### config.mk
export PLATFORM = ihp-sg13g2
export DESIGN_NAME = stage_latch
export DESIGN_NICKNAME = d
export VERILOG_FILES = /design/src/rtl/stage_latch_pkg.sv /design/src/rtl/stage_entry.sv /design/src/rtl/stage_latch.sv
export SDC_FILE = /design/constraint.sdc
export NUM_CORES = 1
export LEC_CHECK = 0
export BUFFER_PORTS_ARGS = -buffer_cell sg13g2_buf_4
export CAP_MARGIN = 0
export CORE_MARGIN = 20
export CORE_UTILIZATION = 45
export DETAILED_ROUTE_END_ITERATION = 7
export GPL_ROUTABILITY_DRIVEN = 0
export PLACE_DENSITY = 0.68
export SLEW_MARGIN = 20
export SYNTH_ARGS = -nofsm -noshare
export SYNTH_HDL_FRONTEND = slang
export SYNTH_HIERARCHICAL = 1
export SYNTH_SLANG_ARGS = --single-unit
export TNS_END_PERCENT = 10
### constraint.sdc
create_clock -name clock -period 1.3 [get_ports clock]
set_clock_uncertainty 0.1 [all_clocks]
set_input_delay 0.26 -clock clock [delete_from_list [all_inputs] [get_ports clock]]
set_output_delay 0.26 -clock clock [all_outputs]
set_load 0.005 [all_outputs]
### src/rtl/stage_latch_pkg.sv
// Shared pipeline definitions for the stage latch: default widths, bubble
// word, channel indices and the occupancy encoding.
package stage_latch_pkg;

   localparam int          DEF_WIDTH    = 32;
   localparam int          DEF_NCH      = 3;
   localparam logic [31:0] DEF_NOP_WORD = 32'h0000_0000;

   // Channel positions inside one entry (channel k at bits [k*WIDTH +: WIDTH])
   localparam int CH_O  = 0;
   localparam int CH_D  = 1;
   localparam int CH_IR = 2;

   // Number of entries currently held by the 2-deep stage
   typedef enum logic [1:0] {
      OCC_EMPTY = 2'd0,
      OCC_ONE   = 2'd1,
      OCC_FULL  = 2'd2
   } occ_e;

endpackage

### src/rtl/stage_entry.sv
// One stage entry: a WIDTH*NCH register with load enable and an
// asynchronous active-low clear to the NOP bubble value.
module stage_entry
   import stage_latch_pkg::*;
#(
   parameter int                     WIDTH   = DEF_WIDTH,
   parameter int                     NCH     = DEF_NCH,
   parameter logic [WIDTH*NCH-1:0]   CLR_VAL = '0
) (
   input  logic                   clock,
   input  logic                   ctrl_reset,
   input  logic                   load,
   input  logic [WIDTH*NCH-1:0]   d,
   output logic [WIDTH*NCH-1:0]   q
);

   // Capture d when load is set; reset forces the bubble immediately
   always_ff @(posedge clock or negedge ctrl_reset) begin
      if (!ctrl_reset) begin
         q <= CLR_VAL;
      end else if (load) begin
         q <= d;
      end
   end

endmodule

### src/rtl/stage_latch.sv
// Two-entry in-order pipeline stage (head + skid) with a registered
// in_ready, dominant synchronous flush and NOP bubble on empty output.
module stage_latch
   import stage_latch_pkg::*;
#(
   parameter int                 WIDTH    = DEF_WIDTH,
   parameter int                 NCH      = DEF_NCH,
   parameter logic [WIDTH-1:0]   NOP_WORD = WIDTH'(DEF_NOP_WORD)
) (
   input  logic                   clock,
   input  logic                   ctrl_reset,
   input  logic                   in_valid,
   output logic                   in_ready,
   input  logic [WIDTH*NCH-1:0]   in_data,
   input  logic                   flush,
   output logic                   out_valid,
   input  logic                   out_ready,
   output logic [WIDTH*NCH-1:0]   out_data,
   output logic [1:0]             occupancy
);

   localparam int                 DW         = WIDTH * NCH;
   localparam logic [DW-1:0]      NOP_BUBBLE = {NCH{NOP_WORD}};

   occ_e            occ_q;
   occ_e            occ_d;
   logic            in_ready_q;
   logic            in_ready_d;
   logic            accept;
   logic            consume;
   logic            head_ld;
   logic            skid_ld;
   logic            head_from_skid;
   logic [DW-1:0]   head_d;
   logic [DW-1:0]   head_q;
   logic [DW-1:0]   skid_q;

   // A flush cycle performs no transfer in either direction
   assign accept  = in_valid && in_ready_q && !flush;
   assign consume = out_valid && out_ready && !flush;

   // Next occupancy and register load enables
   always_comb begin
      occ_d          = occ_q;
      head_ld        = 1'b0;
      skid_ld        = 1'b0;
      head_from_skid = 1'b0;
      if (flush) begin
         occ_d = OCC_EMPTY;
      end else begin
         case (occ_q)
            OCC_EMPTY: begin
               if (accept) begin
                  head_ld = 1'b1;
                  occ_d   = OCC_ONE;
               end
            end
            OCC_ONE: begin
               if (accept && consume) begin
                  head_ld = 1'b1;
               end else if (accept) begin
                  skid_ld = 1'b1;
                  occ_d   = OCC_FULL;
               end else if (consume) begin
                  occ_d = OCC_EMPTY;
               end
            end
            OCC_FULL: begin
               // in_ready is low here, so only the skid-to-head move happens
               if (consume) begin
                  head_ld        = 1'b1;
                  head_from_skid = 1'b1;
                  occ_d          = OCC_ONE;
               end
            end
            default: occ_d = OCC_EMPTY;
         endcase
      end
   end

   assign in_ready_d = (occ_d != OCC_FULL);
   assign head_d     = head_from_skid ? skid_q : in_data;

   // Control state; reset leaves in_ready low until the first edge after release
   always_ff @(posedge clock or negedge ctrl_reset) begin
      if (!ctrl_reset) begin
         occ_q      <= OCC_EMPTY;
         in_ready_q <= 1'b0;
      end else begin
         occ_q      <= occ_d;
         in_ready_q <= in_ready_d;
      end
   end

   stage_entry #(
      .WIDTH   (WIDTH),
      .NCH     (NCH),
      .CLR_VAL (NOP_BUBBLE)
   ) u_head (
      .clock      (clock),
      .ctrl_reset (ctrl_reset),
      .load       (head_ld),
      .d          (head_d),
      .q          (head_q)
   );

   stage_entry #(
      .WIDTH   (WIDTH),
      .NCH     (NCH),
      .CLR_VAL (NOP_BUBBLE)
   ) u_skid (
      .clock      (clock),
      .ctrl_reset (ctrl_reset),
      .load       (skid_ld),
      .d          (in_data),
      .q          (skid_q)
   );

   // Stale head contents are hidden behind the bubble whenever the stage is empty
   assign out_valid = (occ_q != OCC_EMPTY);
   assign out_data  = out_valid ? head_q : NOP_BUBBLE;
   assign in_ready  = in_ready_q;
   assign occupancy = occ_q;

endmodule

# == Word level (Yosys, flattened, before mapping) ==
# Index checks and enable logic that the tools add are counted.
# op_classes
addsub,0
multipliers,0
div,0
order_cmp,0
eq_ne,3
n_shift,0
muxes,19
bitwise,0
n_reduce_logical,8
# ops
operator,count
two-way mux 96 bit,2
two-way mux 2 bit,6
two-way mux 1 bit,9
one-hot mux 2 bit (3 select lines),1
logical AND 1 bit,5
one-hot mux 1 bit (3 select lines),1
"equality test 2 x 1 -> 1 bit, second input constant",1
"equality test 2 bit, second input constant",1
logical NOT 2 bit,1
"!= test 2 bit, second input constant",1
nonzero test 2 bit,1
logical NOT 1 bit,1
# word_totals
reg_bits,195
latchBits,0
mem_bits_rw,0
rom_bits,0
inputBits,101
output_inout_bits,100
wordCells,34
memories,0

# == Depth between registers and ports, before layout ==
# Gate-level depths: netlist (run 1).
# logic_depth
depth_word,9
depth_mapped,7
depth_no_buf,4

# == Hierarchy ==
# Netlist (run 1), hierarchy kept.
# by_module_without_submodules
module,n_inst,cells_per_inst,area_each_um2,seq_area_each_um2
stage_entry,2,203,6845.7,4702.9
stage_latch,1,236,3425.6,147.0

# == Least setup slack after synthesis (run 1) ==
# No wires, ideal clock.
# synth_path
path_type,input to register
startpoint,in in_valid
endpoint,reg u_head.q[54]
arrival_ps,1039
required_ps,1078
slack_ps,39
stages,7
cell_sequence,nand3b_1 a21o_1 a21oi_1 buf_16 buf_16 buf_16 mux2_1
# synth_via
elab_chain_cells,6
elab_cells_between_ends,7
# synth_rtl
item,line_no,source
"start, declared",stage_latch.sv:12,"input logic in_valid,"
logical AND 1 bit * (2 in series),stage_latch.sv:39,assign accept = in_valid && in_ready_q && !flush;
logical AND 1 bit,stage_latch.sv:59,if (accept && consume) begin
two-way mux 1 bit,stage_latch.sv:59,
one-hot mux 1 bit (3 select lines) *,stage_latch.sv:51,case (occ_q)
two-way mux 1 bit *,stage_latch.sv:48,if (flush) begin
net head_ld,stage_latch.sv:31,logic head_ld;
"end signal, assigned",stage_entry.sv:20,q <= CLR_VAL;
"end signal, assigned",stage_entry.sv:22,q <= d;
"end, declared",stage_entry.sv:14,output logic [WIDTH*NCH-1:0] q
# Mark *: on every way through the listed nets, which the timed path passes. The rest lies on a longest branch.
# A chain may end at the register's enable or synchronous reset.

# == Worst setup path after layout (run 1) ==
# layout_path
startpoint,reg occ_q[1] (netlist: occupancy[1])
endpoint,out out_data[6]
# layout_via
elab_chain_cells,2
# layout_rtl
item,line_no,source
"start, declared",stage_latch.sv:25,occ_e occ_q;
"start signal, assigned",stage_latch.sv:87,occ_q <= OCC_EMPTY;
"start signal, assigned",stage_latch.sv:90,occ_q <= occ_d;
nonzero test 2 bit,stage_latch.sv:120,assign out_valid = (occ_q != OCC_EMPTY);
two-way mux 96 bit,stage_latch.sv:121,assign out_data = out_valid ? head_q : NOP_BUBBLE;
"end, declared",stage_latch.sv:18,"output logic [WIDTH*NCH-1:0] out_data,"
# No other way between the ends.

==> reports/qor.yml, run 1 <==
total_power_mw: 18.5
nWellTaps: 0
power.density_nw_per_um2: 756
rows: 50
cts_buffer_depth: 3
cts_tree: "built"
synth_area_um2: 17100
path_delay_family: "buffers and inverters"
num_vias: 6325
worst_slack_ns: -0.232
rsz0062_at_grt: "yes"
final_area_um2: 24400
die_y_um: 235
grt_pass1_wl_um: 52800
crit_type: "reg -> out"
ys_ff_latch: 195
yosys_warnings: 5
synth_cells: 642
drv_fanout: 1
antenna_found_initial: 0
yosysUniqueCellTypes: 21
final_common_cell: "mux2_1"
layout_common_cells: "mux2_1, buf_4, dfrbpq_1"
post_route_cells_drive_above_1_share: 0.355
first_global_vias: 7232
area_growth_pct: 42.7
syn-num-nets: 743
fin_setup_tns_ns: -31.22
grt.overflow.total: 0
drv_slew: 0
grt_util_all_layers: 0.0825
core_area_um2: 36700
worstPathArrival_ns: 1.17
cp_num_buf_inv: 5
hp-class: "in -> reg"
dp_slack_ns: -0.311
cts_made_buffers: 49
drc: 0
metal3_length_um: 15600
final_antenna_net_count: 0
cp-start-kind: "flip-flop"
numPortBuffers: 200
violations: "max-fanout violations, negative setup slack"
die_area_um2: 55200
post-route-min-period_ns: 1.53
cts_root_buf: "buf_8"
clock_latency_ns: 0.37
clk_pin_slew_ns: 0.03
crit_required_ns: 0.94
outcome: "finished with violations"
dp_hpwl_um: 26300
slowest_delay_ns: 0.20
end_kind: "output pin"
cp_max_fo: 7
routedWlPerCell_um: 31.8
place_inst: 927
max_cap_viol_count: 0
antennaDiodeCount: 0
p_leak_nw: 1070
h-tree-depth: 5
finalNetCount: 1186
io_pins: 201
utilization: 0.665
period_share: 1.18
routed-wl-metal4_um: 314
max_freq_mhz: 653
grt_start_max_net_pins: 17
drtPass1Iterations: 4
place_area_um2: 20600
timing.critical_path.cells: "inv_4 -> nand2_2 -> buf_2 -> buf_8 -> buf_16 -> and2_2 -> buf_4"
wirelength_um: 34600
worstMarginPinSlew_ns: 0.231
cts.sinks: 195
hold_viol_final: 0
drt_iter0_markers: 260
route.layer.metal2.wl_um: 18600
setup_viol: 280
hold_ws_ns: 0.0266
viasPerCell: 5.82
peakVddDrop_mv: 12.3
synth-seq-area-share: 0.558
initial_core_util: 0.466
critPathSlowestCell: "dfrbpq_2"
die_w_um: 235
relSlewSlack: 0.908
avgSynthCellArea_um2: 26.7
instances_no_fill: 1086
## cell usage after synthesis
master    number  area [µm²]
a221oi_1       1        14.5
nand4_1        1        10.9
buf_8         16         377
nand2_1        1        7.26
nand2b_2       1        14.5
buf_16        17         771
nand3b_1       1        12.7
dfrbpq_1     195        9550
and2_1        96         871
and4_2         1        16.3
nor4_1         1        10.9
or2_1          2        18.1
mux2_2        18         359
mux2_1       270        4900
nor3_2         1        16.3
a21oi_1        3        27.2
nor2_1         1        7.26
inv_1          3        16.3
a21o_1         2        25.4
buf_1          6        43.5
buf_2          5        45.4
## kinds of logic after synthesis
kind of cell / count (synthesis) / share of synthesized area
compound gates: 6 / 0.00392
buf+inv: 47 / 0.0732
flops: 195 / 0.558
mux: 288 / 0.307
simple gates: 106 / 0.0576
## power by group
| group | switching, mW | internal [mW] |
|---|---|---|
| clock network | 1.80 | 3.66 |
| registers | 0.510 | 9.95 |
| logic | 0.755 | 1.80 |
| total | 3.06 | 15.4 |
## per-layer routing
metal   up-vias  GRT usage  share of wire
Metal2     2962      0.205           0.54
Metal5        -          0              0
Metal1     3309          -              -
Metal3       54      0.132           0.45
Metal4        0    0.00151         0.0091
## flip-flops by register name (all words and copies together), names as in the netlist
| register | cells |
|---|---|
| in_ready | 1 |
| occupancy | 2 |
| u_skid/q | 96 |
| u_head/q | 96 |
## final cells by class
| cell class | instances | area, µm² |
|---|---|---|
| clock buffers | 49 | 1500 |
| inverters | 3 | 27.2 |
| flip-flops and latches | 195 | 9560 |
| fillers | 1507 | 12300 |
| multi-input cells | 400 | 6340 |
| clock inverters | 3 | 16.3 |
| repair buffers | 436 | 6980 |
## what timing repair did
action                                  4_1_cts  5_1_grt
hold buffers                                 96        0
setup buffers                                 8        3
gates resized for setup                      61       32
hold endpoints to repair                     96        0
endpoints found under the setup margin      243      287
pin swaps                                     5        5
## worst paths after layout
| kind | to | cells past startpoint | from | slack, ns |
|---|---|---|---|---|
| worst min register to register | u_head/q[6] | 1 | u_head/q[6] | 0.22 |
| worst min-delay path | u_skid/q[21] | 2 | in_data[21] | 0.03 |
| min in group asynchronous | u_head/q[55] | 2 | ctrl_reset | 0.14 |
| max in group asynchronous | u_head/q[51] | 3 | ctrl_reset | 0.58 |
| worst max register to register | u_head/q[41] | 8 | occupancy[0] | -0.18 |
| worst max-delay path | out_data[6] | 7 | occupancy[1] | -0.23 |
## worst register-to-register path, stage by stage (launching register included)
cell	delay (ns)
dfrbpq_2	0.20
buf_1	0.08
buf_2	0.09
nand2b_2	0.12
nor3_2	0.12
buf_2	0.17
buf_4	0.16
mux2_1	0.18
mux2_1	0.13
Power figures use the tool's default switching activity.
==> run 2, diff against run 1 <==
Settings changed: HOLD_SLACK_MARGIN set to 0.05, PLACE_DENSITY 0.68 to 0.65.
Clock period 1.3 ns to 1.7 ns, I/O delays scaled along.
==> reports/qor.yml, run 2 (same netlist as run 1, synthesis figures left out) <==
outcome: "finished with violations"
violations: "max-fanout violations"
setup_viol: 0
first_global_vias: 6916
io_pins: 201
crit_required_ns: 1.26
cts.sinks: 195
hp-class: "in -> reg"
die_y_um: 235
instances_no_fill: 1028
antennaDiodeCount: 0
rsz0062_at_grt: "yes"
drv_fanout: 1
final_common_cell: "mux2_1"
die_w_um: 235
place_inst: 907
cts_tree: "built"
post-route-min-period_ns: 1.59
period_share: 0.937
area_growth_pct: 32.1
grt_util_all_layers: 0.0787
crit_type: "reg -> out"
grt_pass1_wl_um: 49800
layout_common_cells: "mux2_1, buf_4, dfrbpq_1"
hold_ws_ns: 0.0704
die_area_um2: 55200
p_leak_nw: 1110
final_antenna_net_count: 0
power.density_nw_per_um2: 614
cts_made_buffers: 49
h-tree-depth: 5
cp_max_fo: 8
numPortBuffers: 200
worstPathArrival_ns: 1.15
finalNetCount: 1128
dp_slack_ns: 0.0334
routedWlPerCell_um: 32.1
max_freq_mhz: 628
clock_latency_ns: 0.38
total_power_mw: 13.9
relSlewSlack: 0.902
dp_hpwl_um: 25500
max_cap_viol_count: 0
grt.overflow.total: 0
grt_start_max_net_pins: 17
peakVddDrop_mv: 10.3
drc: 0
cts_buffer_depth: 3
drv_slew: 0
post_route_cells_drive_above_1_share: 0.324
cp-start-kind: "flip-flop"
drt_iter0_markers: 137
initial_core_util: 0.466
clk_pin_slew_ns: 0.03
rows: 50
antenna_found_initial: 0
worstMarginPinSlew_ns: 0.245
cts_root_buf: "buf_8"
worst_slack_ns: 0.107
nWellTaps: 0
wirelength_um: 33000
hold_viol_final: 0
num_vias: 6043
viasPerCell: 5.88
core_area_um2: 36700
end_kind: "output pin"
drtPass1Iterations: 4
==> run 2: changes by cell type in the layout (fill, tap and decap cells not counted), sizes merged <==
| cell | change |
|---|---|
| buf | -26 |
| dlygate4sd3 | -32 |
==> run 2: what timing repair did <==
item | 4_1_cts | 5_1_grt
pin swaps | 1 | 2
resized for setup | 16 | 18
hold buffers | 41 | 23
endpoints found under the setup margin | 92 | 90
hold endpoints to repair | 41 | 23
setup buffers | 0 | 5
==> run 2: routing by layer <==
| metal | share of wire | global-route usage | wire length, µm |
|---|---|---|---|
| Metal2 | 0.51 | 0.179 | 16700 |
| Metal3 | 0.49 | 0.140 | 16300 |
| Metal4 | 0.0017 | 0 | 55 |
| Metal5 | 0 | 0 | 0 |
==> run 2: critical path, stage by stage, from the launching register on <==
cell and delay (ns):
dfrbpq_2 0.20, inv_2 0.05, nand2_2 0.04, buf_8 0.08
buf_8 0.08, buf_4 0.11, and2_1 0.11, buf_4 0.09
==> run 2: final timing paths <==
| check | start | end | slack [ns] | cells past startpoint |
|---|---|---|---|---|
| hold reg to reg | u_head/q[25] | u_head/q[25] | 0.21 | 1 |
| setup / recovery | occupancy[0] | out_data[83] | 0.11 | 7 |
| min in group asynchronous | ctrl_reset | u_skid/q[70] | 0.10 | 1 |
| hold / removal | in_data[54] | u_skid/q[54] | 0.07 | 2 |
| setup reg to reg | occupancy[1] | u_head/q[52] | 0.15 | 7 |
| max in group asynchronous | ctrl_reset | u_skid/q[95] | 0.93 | 3 |
==> run 2: cell type report <==
type | instances | area [µm²]
inverters | 3 | 20.0
clock buffers | 49 | 1500
fillers | 1727 | 14100
repair buffers | 378 | 5210
flip-flops and latches | 195 | 9560
clock inverters | 3 | 16.3
multi-input cells | 400 | 6320
==> run 2: metrics by stage <==
step,instance area [µm²],utilization,TNS (ns)
after floorplan,17100,-,0
after global placement,19900,0.540,0
after detailed placement,19900,0.540,0
after CTS,22100,0.602,0
after global routing,22600,0.616,-0.0736
final,22600,0.616,0
==> run 2: where the power goes <==
part	switching, mW	total [mW]	internal, mW
logic	0.538	1.75	1.21
clock network	1.37	4.17	2.80
registers	0.371	7.98	7.61
total	2.28	13.9	11.6
==> run 3, diff against run 2 <==
Settings changed: ABC_CLOCK_PERIOD_IN_PS set to 1700, REMOVE_ABC_BUFFERS set to 1, SKIP_LAST_GASP set to 1.
==> reports/qor.yml, run 3 (same netlist as run 1, synthesis figures left out) <==
cp_max_fo: 8
die_w_um: 235
hold_viol_final: 0
grt_util_all_layers: 0.0786
dp_slack_ns: 0.0125
final_common_cell: "mux2_1"
slowest_delay_ns: 0.35
die_area_um2: 55200
antennaDiodeCount: 0
cts_tree: "built"
relSlewSlack: 0.899
routedWlPerCell_um: 31.6
area_growth_pct: 32.5
routed-wl-metal4_um: 119
cts_made_buffers: 49
reg2regPathDepth: 6
violations: "max-fanout violations"
power.density_nw_per_um2: 613
cts_root_buf: "buf_8"
max_cap_viol_count: 0
drv_slew: 0
crit_type: "in -> reg"
clk_pin_slew_ns: 0.03
drv_fanout: 1
max_freq_mhz: 620
timing.critical_path.cells: "dlygate4sd3_1 -> buf_4 -> inv_1 -> a21o_1 -> a21oi_1 -> buf_8 -> buf_1 -> mux2_1"
clock_latency_ns: 0.38
h-tree-depth: 5
total_power_mw: 13.9
io_pins: 201
crit_required_ns: 1.84
final_area_um2: 22700
viasPerCell: 5.79
metal3_length_um: 15900
rsz0062_at_grt: "yes"
num_vias: 5988
outcome: "finished with violations"
endpoint: "u_head/q[22]"
worstPathArrival_ns: 1.76
period_share: 0.949
drc: 0
core_area_um2: 36700
worstMarginPinSlew_ns: 0.254
wirelength_um: 32700
initial_core_util: 0.466
antenna_found_initial: 0
finalNetCount: 1135
place_inst: 911
route.layer.metal2.wl_um: 16700
hp-class: "in -> reg"
die_y_um: 235
worst_slack_ns: 0.0867
rows: 50
post_route_cells_drive_above_1_share: 0.313
rrSetupSlack_ns: 0.21
critPathSlowestCell: "dlygate4sd3_1"
final_antenna_net_count: 0
grt_start_max_net_pins: 17
timing.rr.end: "u_head/q[22]"
grt_pass1_wl_um: 49500
drt_iter0_markers: 162
end_kind: "flip-flop"
post-route-min-period_ns: 1.61
drtPass1Iterations: 4
first_global_vias: 6862
dp_hpwl_um: 25500
nWellTaps: 0
setup_viol: 0
layout_common_cells: "mux2_1, buf_4, dfrbpq_1"
cp-startpoint: "out_ready"
place_area_um2: 19900
instances_no_fill: 1035
r2r_start: "in_ready"
cts_buffer_depth: 3
peakVddDrop_mv: 7.30
numPortBuffers: 200
cts.sinks: 195
cp-start-kind: "input port"
p_leak_nw: 1120
grt.overflow.total: 0
## run 3: cell count changes in the layout (fill, tap and decap cells not counted), sizes merged
cell / before / now
dlygate4sd3: 64 / 69
buf: 363 / 365
## run 3: layer usage
| layer | GRT usage | share of wire |
|---|---|---|
| Metal4 | 0 | 0.0036 |
| Metal2 | 0.181 | 0.51 |
| Metal3 | 0.138 | 0.49 |
| Metal5 | 0 | 0 |
## run 3: per-stage QoR
| step | utilization | TNS [ns] | hold slack [ns] |
|---|---|---|---|
| after detailed placement | 0.541 | 0 | 0.209 |
| after global placement | 0.541 | 0 | 0.208 |
| after floorplan | - | -502.54 | 0.199 |
| final | 0.617 | 0 | 0.0715 |
| after CTS | 0.605 | 0 | 0.0503 |
| after global routing | 0.617 | -0.183 | 0.0526 |
## run 3: cell type report
| type | count | area [µm²] |
|---|---|---|
| fillers | 1676 | 14100 |
| clock buffers | 49 | 1500 |
| inverters | 3 | 20.0 |
| multi-input cells | 400 | 6310 |
| flip-flops and latches | 195 | 9560 |
| clock inverters | 3 | 16.3 |
| repair buffers | 385 | 5270 |
## run 3: repair_timing
| item | in CTS | in global routing |
|---|---|---|
| setup buffers | 0 | 3 |
| gates resized for setup | 17 | 9 |
| endpoints found under the hold margin | 46 | 22 |
| pin swaps | 0 | 1 |
| endpoints found under the setup margin | 74 | 62 |
| hold buffers | 46 | 23 |
## run 3: worst max-delay path, delay by kind of cell
family / cells / cell delay [ns]
buffers and inverters: 5 / 0.89
AO/OA/AOI/OAI: 2 / 0.31
multiplexers: 1 / 0.22
## run 3: worst min-delay path by stage
stage	startpoint	endpoint	depth (start not counted)
2_1_floorplan	u_head/q[10]	u_head/q[10]	1
3_3_place_gp	u_head/q[47]	u_head/q[47]	1
4_1_cts	in_data[64]	u_skid/q[64]	2
3_5_place_dp	u_head/q[17]	u_head/q[17]	1
5_1_grt	in_data[33]	u_skid/q[33]	2
6_report	in_data[89]	u_skid/q[89]	2
## run 3: where the power goes
part	internal [mW]	total [mW]	switching, mW
Clock	2.80	4.17	1.37
Combinational	1.22	1.75	0.532
Sequential	7.61	7.98	0.372
Total	11.6	13.9	2.28
